**src/rtl/usb_data_buffer.sv**
```systemverilog
// Shared 64-byte circular FIFO between the USB RX/TX packet engines and the AHB-Lite slave.
// First-word fall-through read, arbitrated push/pop, sticky overrun/underrun flags.
module usb_data_buffer #(
   parameter int DEPTH  = 64,
   parameter int ADDR_W = 6
) (
   input  logic              clk,
   input  logic              rst,
   input  logic              clear,
   input  logic              store_tx_data,
   input  logic [7:0]        tx_data,
   input  logic              get_rx_data,
   output logic [7:0]        rx_data,
   input  logic              store_rx_packet_data,
   input  logic [7:0]        rx_packet_data,
   input  logic              get_tx_packet_data,
   output logic [7:0]        tx_packet_data,
   output logic [ADDR_W:0]   buffer_occupancy,
   output logic              overrun,
   output logic              underrun
);

   localparam logic [ADDR_W:0] FULL_COUNT = (ADDR_W+1)'(DEPTH);

   logic [7:0]        mem [DEPTH];
   logic [ADDR_W-1:0] wr_ptr_reg, wr_ptr_next;
   logic [ADDR_W-1:0] rd_ptr_reg, rd_ptr_next;
   logic [ADDR_W:0]   count_reg, count_next;
   logic              overrun_reg, overrun_next;
   logic              underrun_reg, underrun_next;

   logic       push, pop, empty, full;
   logic       push_ok, pop_ok;
   logic [7:0] wr_byte;

   assign push    = store_rx_packet_data | store_tx_data;
   assign pop     = get_tx_packet_data | get_rx_data;
   assign empty   = (count_reg == '0);
   assign full    = (count_reg == FULL_COUNT);
   // No empty bypass: a pop on an empty buffer is refused even when a push arrives with it.
   assign pop_ok  = pop & ~empty;
   assign push_ok = push & (~full | pop_ok);
   assign wr_byte = store_rx_packet_data ? rx_packet_data : tx_data;

   always_comb begin
      wr_ptr_next   = wr_ptr_reg;
      rd_ptr_next   = rd_ptr_reg;
      count_next    = count_reg;
      overrun_next  = overrun_reg;
      underrun_next = underrun_reg;

      if (clear) begin
         wr_ptr_next   = '0;
         rd_ptr_next   = '0;
         count_next    = '0;
         overrun_next  = 1'b0;
         underrun_next = 1'b0;
      end else begin
         if (push_ok)
            wr_ptr_next = wr_ptr_reg + ADDR_W'(1);
         if (pop_ok)
            rd_ptr_next = rd_ptr_reg + ADDR_W'(1);
         if (push_ok && !pop_ok)
            count_next = count_reg + (ADDR_W+1)'(1);
         else if (pop_ok && !push_ok)
            count_next = count_reg - (ADDR_W+1)'(1);
         // Both push strobes together always loses the AHB byte, even if the RX byte lands.
         if ((push && !push_ok) || (store_rx_packet_data && store_tx_data))
            overrun_next = 1'b1;
         if (pop && !pop_ok)
            underrun_next = 1'b1;
      end
   end

   always_ff @(posedge clk) begin
      if (rst) begin
         wr_ptr_reg   <= '0;
         rd_ptr_reg   <= '0;
         count_reg    <= '0;
         overrun_reg  <= 1'b0;
         underrun_reg <= 1'b0;
      end else begin
         wr_ptr_reg   <= wr_ptr_next;
         rd_ptr_reg   <= rd_ptr_next;
         count_reg    <= count_next;
         overrun_reg  <= overrun_next;
         underrun_reg <= underrun_next;
      end
   end

   // Storage is never reset; writes during rst/clear land in entries that are abandoned anyway.
   always_ff @(posedge clk) begin
      if (push_ok)
         mem[wr_ptr_reg] <= wr_byte;
   end

   assign rx_data          = empty ? 8'h00 : mem[rd_ptr_reg];
   assign tx_packet_data   = empty ? 8'h00 : mem[rd_ptr_reg];
   assign buffer_occupancy = count_reg;
   assign overrun          = overrun_reg;
   assign underrun         = underrun_reg;

endmodule

```
**config.mk**
```make
export PLATFORM = ihp-sg13g2
export DESIGN_NAME = usb_data_buffer
export DESIGN_NICKNAME = d
export VERILOG_FILES = /design/src/rtl/usb_data_buffer.sv
export SDC_FILE = /design/constraint.sdc
export NUM_CORES = 1
export LEC_CHECK = 0
export BUFFER_PORTS_ARGS = -buffer_cell sg13g2_buf_2
export CAP_MARGIN = 0
export CORE_ASPECT_RATIO = 0.7
export CORE_UTILIZATION = 46
export CTS_BUF_LIST = sg13g2_buf_4 sg13g2_buf_8
export DETAILED_ROUTE_END_ITERATION = 16
export PLACE_DENSITY = 0.64
export SETUP_SLACK_MARGIN = 0.4
export SLEW_MARGIN = 40
export SYNTH_ARGS = -nofsm -noshare
export SYNTH_HDL_FRONTEND = slang
export SYNTH_SLANG_ARGS = --single-unit
```
**constraint.sdc**
```tcl
create_clock -name clk -period 1.6 [get_ports clk]
set_clock_uncertainty 0.2 [all_clocks]
set_input_delay 0.32 -clock clk [delete_from_list [all_inputs] [get_ports clk]]
set_output_delay 0.32 -clock clk [all_outputs]
set_load 0.02 [all_outputs]
```
; After elaboration in Yosys (flattened, before gate mapping)
; Memories as Yosys holds them, arrays and structs flattened. A register that Yosys moved wholly into a read port is not among the register bits.
; Cells that the tools add are included.
[classes]
addsub = 4
mux = 8
reduce_logical = 11
bitwise = 7
eq_ne = 1
[op_table]
columns = op, n
row1 = $mux 8, 2
row2 = $mux 7, 2
row3 = $add 6x1->6 const B, 2
row4 = $mux 6, 2
row5 = $add 7x1->7 const B, 1
row6 = $eq 7x7->1 const B, 1
row7 = $logic_not 7->1, 1
row8 = $sub 7x1->7 const B, 1
row9 = $logic_and 1x1->1, 5
row10 = $or 1x1->1, 3
row11 = $and 1x1->1, 2
row12 = $logic_not 1->1, 2
row13 = $mux 1, 2
row14 = $not 1->1, 2
row15 = $reduce_bool 2->1, 1
row16 = $reduce_or 2->1, 1
row17 = $logic_or 1x1->1, 1
[word_totals]
regBits = 21
mem_bits_rw = 512
memories = 1
out_inout_bits = 25
[mem_list]
columns = name, depth, word_bits, rd, rd_ports_with_merged_regs, wr, line_no
row1 = mem, 64, 8, 1, 1, 1, 25  ; logic [7:0] mem [DEPTH];

; Logic depth before layout (Yosys ltp)
; Gate-level depths: netlist of the first run.
[depth]
ltp_word = 9
depth_mapped = 11
ltp_nobuf = 6

; Worst setup path after synthesis of the first run
; Ideal clock, no wire load.
[synth_timing]
path_type = reg2out
from = register with a tool-made name
to = output tx_packet_data[4]
slack_ns = -0.402
n_path_buf = 5
t_arrival_ns = 1.482
stages_incl_launch_ff = 10
cell_sequence = dfrbpq_1 > buf_2 > buf_8 > buf_4 > buf_2 > mux4_1 > mux4_1 > a21oi_1 > a221oi_1 > buf_1
[synth_rtl]
columns = element, line_no
row1 = end: declaration, 17  ; output logic [7:0] tx_packet_data,

==> results of run 1 <==
## cell usage in the layout, fill, tap and decap left out, types with 23 or more instances in the layout
cell type / count
nor2_2: 35
nand2_1: 26
o21ai_1: 45
tiehi: 539
dfrbpq_1: 531
a22oi_1: 23
mux4_1: 116
nor2_1: 46
nand2b_1: 45
buf_2: 119
buf_4: 50
nand3_1: 24
buf_1: 322
buf_8: 236
mux2_1: 529
## final timing paths
path                       start           endpoint  slack [ns]  cells past startpoint
max                         flop  tx_packet_data[5]       -0.82                     11
min                        clear            overrun        0.06                      3
max reg2reg  buffer_occupancy[2]         mem[15][1]       -0.08                     11
min reg2reg             underrun           underrun        0.09                      2
## layer usage
metal	GRT usage, %	part of all wire (%)	vias up
Metal1	-	-	8728
Metal2	20.72	47	7529
Metal3	18.49	51	174
Metal4	0.1512	1.5	8
Metal5	0.1300	0.38	-
## cells by family after synthesis
family | count (synthesis)
multiplexers | 658
AND/OR/NAND/NOR | 290
XOR/XNOR | 18
other | 1
buffers and inverters | 230
flip-flops | 539
AO/OA/AOI/OAI | 101
## metrics by stage
| step | setup TNS (ns) | area (um^2) | hold WS [ns] | power, uW | instances |
|---|---|---|---|---|---|
| floorplan | -3.653 | 52340 | 0.09379 | 20100 | 2375 |
| global placement | -47.63 | 56190 | 0.08196 | 20770 | 2769 |
| detailed placement | -51.36 | 56200 | 0.08142 | 20810 | 2771 |
| CTS | -31.36 | 58980 | 0.01870 | 28740 | 2883 |
| global route | -65.33 | 59160 | 0.02266 | 29490 | 2892 |
| finish | -20.78 | 59160 | 0.05726 | 28750 | 2892 |
## power by group through the flow
stage,registers (uW),logic (uW),clock network [uW]
after floorplan,19000,1130,0
after global placement,19000,1750,0
after detailed placement,19000,1780,0
after CTS,18800,1850,8050
after global routing,18900,2080,8550
final,18800,1910,7990
## worst reg2reg max path: cells and delay by family (launching register included)
kind	cells	stage delay (ns)
buffers and inverters	5	0.55
flip-flops	1	0.19
multiplexers	1	0.14
AND/OR/NAND/NOR	5	0.48
## what timing repair did
action	CTS	global route
setup endpoints to repair	563	564
resized for setup	41	18
pin swaps	15	16
hold endpoints to repair	0	0
setup buffers	14	9
## area by class of cell
cell class                      count  area (um^2)  share of cell area [%]
Clock inverter                      1        10.89                 0.01840
Tie cell                          539         3912                   6.612
Multi-Input combinational cell   1067        18450                   31.18
Inverter                            5        27.22                 0.04600
Timing Repair Buffer              644         8056                   13.62
Clock buffer                       97         2288                   3.867
Sequential cell                   539        26420                   44.66
==> run_results.csv, run 1 <==
group,metric,value,unit
power_and_ir_drop,power_frac_comb,6.7,%
cells_and_area,fill_cells,4921,
power_and_ir_drop,power.leakage,3.096,uW
synthesis,synthMuxAreaShare,30.04,%
power_and_ir_drop,swShare,16.07,%
placed_design,place_congestion,0.4952,
power_and_ir_drop,p_seq_share,65.6,%
synthesis,ys_ff_latch,539,
critical_path,path_max_fanout,7,
die,start_util,46.82,%
sta,report.final.slew_viol_count,0,
placed_design,post-place-ws,-0.7590,ns
run_status,violations,"max-fanout violations, negative setup slack",
synthesis,yosys.cell_count.top_type,"dfrbpq_1",
critical_path,cpPeakStageDelay,0.22,ns
power_and_ir_drop,switchingPower,4619,uW
synthesis,synth.top_cell.area_share,55.58,%
synthesis,syn_area,0.04751,mm^2
power_and_ir_drop,power.share.clock,27.8,%
run_status,status,"finished, violations left",
synthesis,synth_common_cells,"539 x dfrbpq_1, 533 x mux2_1, 116 x mux4_1",
cells_and_area,fin_util,58.30,%
grt,overflow,0,
critical_path,critical-path-top-delay-family,"buffers and inverters",
grt,grtUsageTotal,9.852,%
synthesis,synth_top_cell_by_area,"dfrbpq_1",
clock_tree,ctsLongestPathBuffers,3,
sta,max_slew_margin,86.08,%
critical_path,cp_cell_sequence,"buf_4 -> buf_8 -> mux4_1 -> nor2b_1 -> a21oi_1 -> buf_2 -> a22oi_1 -> nand3_1 -> buf_4 -> o21ai_1 -> buf_2",
synthesis,yosys_warnings,1,
sta,setup_viol,330,
synthesis,synth_comb_area_leader,"multiplexers",
critical_path,slowest_stage,"dfrbpq_2",
synthesis,ys_seq_area_share,55.58,%
placed_design,port_buffers,47,
clock_tree,clockRootBuffer,"buf_8",
critical_path,critPathBufInv,5,
detailed_routing,viasPerCell,5.684,
sta,hold_violations,0,
cells_and_area,antennaDiodeCount,0,
sta,worst_pin_slew,0.3490,ns
detailed_routing,routed_wl,97.02,mm
die,well_tap_count,0,
run,drv_cap,0,
clock_tree,cts_inserted_buffers,85,
clock_tree,cts_tree,"done",
sta,fin_crit,2.419,ns
clock_tree,clk_latency,0.35,ns
detailed_routing,avgRoutedWirePerCell,33.55,um
die,io_pins,48,
cells_and_area,max_flop_register,"mem",
clock_tree,cts.clk_slew.worst_paths,0.04,ns
critical_path,crit_type,"reg -> out",
detailed_routing,drt_iter0_drc,709,
critical_path,critPathCaptureType,"output pin",
die,core,0.1015,mm^2
synthesis,yosys.area_share.simple,5.618,%
power_and_ir_drop,ir_worst_vdd,10.59,mV
synthesis,synth.distinct_cells,38,
synthesis,synth_ff_type,"dfrbpq_1",
grt,grt_pass1_vias,18573,
grt,grt_pass1_wl,143.5,mm
cells_and_area,largest_reg_flops,512,
placed_design,hpwl,74.84,mm
grt,antenna_found_initial,0,
detailed_routing,metal3_length,49.20,mm
detailed_routing,routedLengthmetal2,45.96,mm
die,rows,70,
grt,grt_start_max_net_pins,17,
die,die_area,0.1274,mm^2
clock_tree,cts_hold_buffers,0,
die,die_h,303.9,um
synthesis,synthTopCellsByArea,"dfrbpq_1 56%, mux2_1 20%, mux4_1 9.3%",
sta,rsz0062_at_grt,"true",
detailed_routing,dr_wl_metal4,1.481,mm
cells_and_area,final_nets,2904,
synthesis,syn_inst,1837,
power_and_ir_drop,power_density,485.9,mW/mm^2
clock_tree,clock-sinks,539,
sta,final.period_utilization,151.2,%
power_and_ir_drop,p_int,24130,uW
synthesis,syn_avg_cell_area,25.86,um^2
detailed_routing,drt_first_pass_iters,6,
cells_and_area,area_growth,24.52,%
synthesis,synth_compound_area_share,2.118,%
critical_path,critPathArrivalTime,1.90,ns
min_path,hold_class,"in -> reg",
critical_path,critical_path_required,1.08,ns
critical_path,cp-start-kind,"flop",
detailed_routing,num_vias,16439,
detailed_routing,drc_errors,0,
die,fp.dieW,419.1,um
clock_tree,htreeDepth,4,
sta,setup_ws,-0.8186,ns
synthesis,synth-xor-area-share,0.5499,%
sta,fmax,413.5,MHz
sta,drv_fanout,1,
detailed_routing,antenna_left,0,
cells_and_area,drive_gt1_share,18.43,%
Note: power is estimated with default switching activity, not from simulation.
==> run 2: changes to the inputs <==
--- a/config.mk
+++ b/config.mk
@@ -12,7 +12,6 @@
 export CTS_BUF_LIST = sg13g2_buf_4 sg13g2_buf_8
 export DETAILED_ROUTE_END_ITERATION = 16
 export PLACE_DENSITY = 0.64
-export SETUP_SLACK_MARGIN = 0.4
 export SLEW_MARGIN = 40
 export SYNTH_ARGS = -nofsm -noshare
 export SYNTH_HDL_FRONTEND = slang
==> run_results.csv, run 2 (synthesis results as in run 1) <==
group,metric,value,unit
run_status,status,"finished, violations left",
run_status,violations,"max-fanout violations, negative setup slack",
cells_and_area,fin_util,58.97,%
clock_tree,htreeDepth,4,
critical_path,cpPeakStageDelay,0.26,ns
detailed_routing,dr_wl_metal4,1.509,mm
cells_and_area,final_cell_mix,"539 x tiehi, 532 x dfrbpq_1, 527 x mux2_1, 345 x buf_1, 256 x buf_8",
power_and_ir_drop,ir_worst_vdd,8.886,mV
clock_tree,clockRootBuffer,"buf_8",
clock_tree,clock-sinks,539,
cells_and_area,drive_gt1_share,18.18,%
detailed_routing,drc_errors,0,
grt,overflow,0,
die,start_util,46.82,%
sta,worst_pin_slew,0.3169,ns
detailed_routing,antenna_left,0,
sta,setup_viol,507,
grt,grt_pass1_wl,147.4,mm
placed_design,port_buffers,47,
sta,report.final.slew_viol_count,0,
detailed_routing,routed_wl,100.1,mm
critical_path,cp-start-kind,"flop",
sta,max_slew_margin,87.36,%
grt,grt_pass1_vias,18665,
sta,rsz0062_at_grt,"true",
grt,antenna_found_initial,0,
cells_and_area,area_growth,25.96,%
sta,tns,-36.09,ns
critical_path,cp_cell_sequence,"buf_16 -> buf_16 -> mux4_1 -> mux4_1 -> and2_1 -> a21oi_2 -> a221oi_1 -> buf_2 -> buf_8",
critical_path,critPathArrivalTime,1.83,ns
cells_and_area,antennaDiodeCount,0,
clock_tree,cts_inserted_buffers,85,
sta,fmax,424.8,MHz
critical_path,critical_path_required,1.08,ns
die,fp.dieW,419.1,um
cells_and_area,max_flop_register,"mem",
detailed_routing,avgRoutedWirePerCell,34.40,um
detailed_routing,drt_iter0_drc,812,
clock_tree,cts_tree,"done",
detailed_routing,num_vias,16785,
critical_path,critPathCaptureType,"output pin",
clock_tree,ctsLongestPathBuffers,3,
sta,final.period_utilization,147.1,%
run,drv_cap,0,
power_and_ir_drop,power.leakage,3.066,uW
clock_tree,clk_latency,0.36,ns
sta,drv_fanout,1,
die,die_area,0.1274,mm^2
cells_and_area,final_nets,2922,
detailed_routing,routedLengthmetal2,47.29,mm
cells_and_area,largest_reg_flops,512,
clock_tree,cts_hold_buffers,0,
die,io_pins,48,
sta,fin_crit,2.354,ns
grt,grt_start_max_net_pins,17,
grt,grtUsageTotal,10.10,%
critical_path,crit_type,"reg -> out",
clock_tree,cts.clk_slew.worst_paths,0.03,ns
critical_path,critical-path-top-delay-family,"multiplexers",
critical_path,critPathBufInv,4,
placed_design,hpwl,76.77,mm
power_and_ir_drop,power_density,480.2,mW/mm^2
die,well_tap_count,0,
die,rows,70,
cells_and_area,fill_cells,4912,
detailed_routing,highest_layer,"Metal5",
sta,hold_violations,0,
critical_path,slowest_stage,"mux4_1",
min_path,hold_class,"in -> reg",
placed_design,place_congestion,0.4983,
detailed_routing,metal3_length,50.92,mm
sta,setup_ws,-0.7539,ns
cells_and_area,final_common_cell,"tiehi",
die,core,0.1015,mm^2
detailed_routing,viasPerCell,5.768,
detailed_routing,drt_first_pass_iters,5,
sta,hold_ws,0.05833,ns
critical_path,path_max_fanout,7,
die,die_h,303.9,um
## run 2: tightest hold or removal path: stages
cell and delay, ns:
buf_2 0.05, or2_1 0.14, nor2_1 0.07
## run 2: area by class of cell
cell class              count  area (um^2)  share of cell area [%]
clock buffers              97         2288                   3.823
multi-input cells        1067        18450                   30.84
clock inverters             1        10.89                 0.01819
flip-flops and latches    539        26420                   44.14
inverters                   5        27.22                 0.04548
repair buffers            662         8735                   14.60
tie cells                 539         3912                   6.537
## run 2: final timing paths
kind | from | endpoint | slack, ns | cells past startpoint
max | flop | tx_packet_data[7] | -0.75 | 9
min | clear | overrun | 0.06 | 3
max reg2reg | buffer_occupancy[5] | mem[14][3] | -0.12 | 11
min reg2reg | underrun | underrun | 0.11 | 2
## run 2: timing repair
| action | 4_1_cts | 5_1_grt |
|---|---|---|
| gates resized for setup | 118 | 29 |
| setup buffers | 21 | 14 |
| endpoints found under the setup margin | 509 | 540 |
| pin swaps | 36 | 33 |
## run 2: routing by layer
metal / global-route usage [%] / up-vias
Metal1: - / 8760
Metal2: 21.24 / 7814
Metal3: 18.95 / 203
Metal4: 0.1742 / 8
Metal5: 0.1407 / -
## run 2: through the flow
stage | worst slack (ns) | instance area, um^2 | instances | power (uW)
floorplan | -0.2315 | 52000 | 2375 | 20080
global placement | -0.5094 | 56100 | 2781 | 20760
detailed placement | -0.5338 | 56110 | 2782 | 20800
CTS | -0.8180 | 59510 | 2898 | 28750
global route | -0.9018 | 59840 | 2910 | 29460
finish | -0.7539 | 59840 | 2910 | 28730
## run 2: power by group
group / switching (uW) / internal [uW]
Clock: 3520 / 4460
Sequential: 151 / 18700
Combinational: 937 / 974
Total: 4610 / 24100
==> run 3: changes to the inputs <==
--- a/config.mk
+++ b/config.mk
@@ -7,11 +7,12 @@
 export LEC_CHECK = 0
 export BUFFER_PORTS_ARGS = -buffer_cell sg13g2_buf_2
 export CAP_MARGIN = 0
-export CORE_ASPECT_RATIO = 0.7
+export CORE_ASPECT_RATIO = 1.4
 export CORE_UTILIZATION = 46
 export CTS_BUF_LIST = sg13g2_buf_4 sg13g2_buf_8
 export DETAILED_ROUTE_END_ITERATION = 16
 export PLACE_DENSITY = 0.64
+export SKIP_CTS_REPAIR_TIMING = 1
 export SLEW_MARGIN = 40
 export SYNTH_ARGS = -nofsm -noshare
 export SYNTH_HDL_FRONTEND = slang
==> run_results.csv, run 3 (synthesis results as in run 1) <==
group,metric,value,unit
cells_and_area,area_growth,24.88,%
sta,fmax,404.7,MHz
detailed_routing,metal3_length,42.07,mm
clock_tree,clock-sinks,539,
clock_tree,clockRootBuffer,"buf_8",
placed_design,placed_area,0.05613,mm^2
detailed_routing,avgRoutedWirePerCell,35.09,um
critical_path,critPathCaptureType,"output pin",
clock_tree,cts.clk_slew.worst_paths,0.03,ns
critical_path,critical-path-top-delay-family,"simple AND/OR/NAND/NOR gates",
grt,grt_pass1_wl,147.7,mm
power_and_ir_drop,power_frac_comb,6.6,%
grt,grtUsageTotal,10.37,%
run_status,status,"finished, violations left",
power_and_ir_drop,p_seq_share,65.7,%
sta,max_slew_margin,82.96,%
sta,report.final.slew_viol_count,0,
power_and_ir_drop,power_density,483.5,mW/mm^2
critical_path,cp-start-kind,"flop",
die,well_tap_count,0,
critical_path,cp_cell_sequence,"buf_16 -> buf_16 -> buf_16 -> buf_16 -> mux4_1 -> nor3_2 -> o21ai_1 -> nand4_1 -> nand2_2 -> buf_8",
sta,worst_pin_slew,0.4274,ns
power_and_ir_drop,power.leakage,3.146,uW
clock_tree,htreeDepth,4,
cells_and_area,max_flop_register,"mem",
detailed_routing,drc_errors,0,
sta,hold_violations,0,
cells_and_area,postLayoutCellArea,0.05933,mm^2
sta,rsz0062_at_grt,"true",
placed_design,place_congestion,0.5300,
min_path,hold_class,"in -> reg",
clock_tree,cts_tree,"done",
power_and_ir_drop,switchingPower,4562,uW
placed_design,port_buffers,47,
cells_and_area,fill_cells,5039,
clock_tree,ctsLongestPathBuffers,3,
die,die_area,0.1273,mm^2
die,rows,100,
die,io_pins,48,
cells_and_area,drive_gt1_share,17.32,%
cells_and_area,final_cell_mix,"539 x tiehi, 531 x mux2_1, 530 x dfrbpq_1, 354 x buf_1, 245 x buf_8",
detailed_routing,viasPerCell,5.911,
placed_design,hpwl,78.58,mm
detailed_routing,num_vias,17130,
detailed_routing,antenna_left,0,
critical_path,path_max_fanout,6,
power_and_ir_drop,ir_worst_vdd,37.23,mV
power_and_ir_drop,swShare,15.90,%
cells_and_area,antennaDiodeCount,0,
grt,grt_pass1_vias,18255,
die,die_h,415.3,um
critical_path,critPathBufInv,5,
detailed_routing,drt_iter0_drc,781,
die,fp.dieW,306.6,um
sta,drv_fanout,1,
power_and_ir_drop,p_int,24120,uW
power_and_ir_drop,p_total,28690,uW
critical_path,slowest_stage,"nand4_1",
detailed_routing,routed_wl,101.7,mm
run_status,violations,"max-fanout violations, negative setup slack",
critical_path,cpPeakStageDelay,0.31,ns
sta,fin_crit,2.471,ns
grt,overflow,0,
grt,grt_start_max_net_pins,17,
critical_path,crit_type,"reg -> out",
run,drv_cap,0,
critical_path,worst_path_most_repeated_cell,"buf_16",
detailed_routing,routedLengthmetal2,57.48,mm
critical_path,critical_path_required,1.08,ns
sta,setup_viol,472,
die,start_util,46.35,%
critical_path,critPathArrivalTime,1.95,ns
detailed_routing,dr_wl_metal4,2.101,mm
detailed_routing,highest_layer,"Metal5",
die,core,0.1025,mm^2
power_and_ir_drop,power.share.clock,27.6,%
clock_tree,cts_inserted_buffers,85,
grt,antenna_found_initial,0,
cells_and_area,largest_reg_flops,512,
cells_and_area,final_common_cell,"tiehi",
cells_and_area,final_nets,2910,
sta,setup_ws,-0.8713,ns
clock_tree,clk_latency,0.37,ns
sta,final.period_utilization,154.5,%
detailed_routing,drt_first_pass_iters,4,
[run 3: layer usage]
metal | track usage [%] | vias up
Metal1 | - | 8755
Metal2 | 26.65 | 8115
Metal3 | 15.67 | 256
Metal4 | 0.1991 | 4
Metal5 | 0 | -
[run 3: worst register-to-register path: stages, from the launching register on]
cell,delay (ns)
dfrbpq_2,0.19
nor3_2,0.05
buf_2,0.08
nand4_1,0.06
buf_8,0.09
nand2_2,0.10
buf_8,0.11
buf_16,0.07
nor3_2,0.20
nand2_2,0.18
buf_8,0.14
mux2_1,0.14
[run 3: final cells by class]
cell class                      instances  area, um^2  area share [%]
Clock buffer                           97        2288           3.856
Clock inverter                          1       10.89         0.01835
Inverter                                5       27.22         0.04587
Multi-Input combinational cell       1067       18420           31.04
Sequential cell                       539       26420           44.53
Tie cell                              539        3912           6.593
Timing Repair Buffer                  650        8254           13.91
[run 3: power by group through the flow]
| stage | sequential, uW | combinational (uW) | clock [uW] |
|---|---|---|---|
| floorplan | 19000 | 1110 | 0 |
| global placement | 19000 | 1750 | 0 |
| detailed placement | 19000 | 1780 | 0 |
| CTS | 18800 | 1790 | 7990 |
| global route | 18900 | 2060 | 8490 |
| finish | 18800 | 1910 | 7930 |
[run 3: final timing paths]
check / startpoint / to / slack, ns / cells after the start
setup / recovery: flop / tx_packet_data[2] / -0.87 / 10
setup reg to reg: buffer_occupancy[1] / mem[32][0] / -0.14 / 11
hold reg to reg: underrun / underrun / 0.08 / 2
hold / removal: clear / rd_ptr_reg[0] / 0.07 / 3
[run 3: stage by stage]
stage          util (%)  worst slack, ns  hold slack, ns  setup TNS (ns)  cells
2_1_floorplan         -          -0.2315         0.09667          -2.627   2375
3_3_place_gp      54.74          -0.5832         0.07730          -54.08   2777
3_5_place_dp      54.76          -0.5655         0.08421          -60.30   2779
4_1_cts           57.00          -0.9936        0.008127          -34.01   2877
5_1_grt           57.88           -1.019         0.03445          -82.35   2898
6_report          57.88          -0.8713         0.06973          -31.38   2898
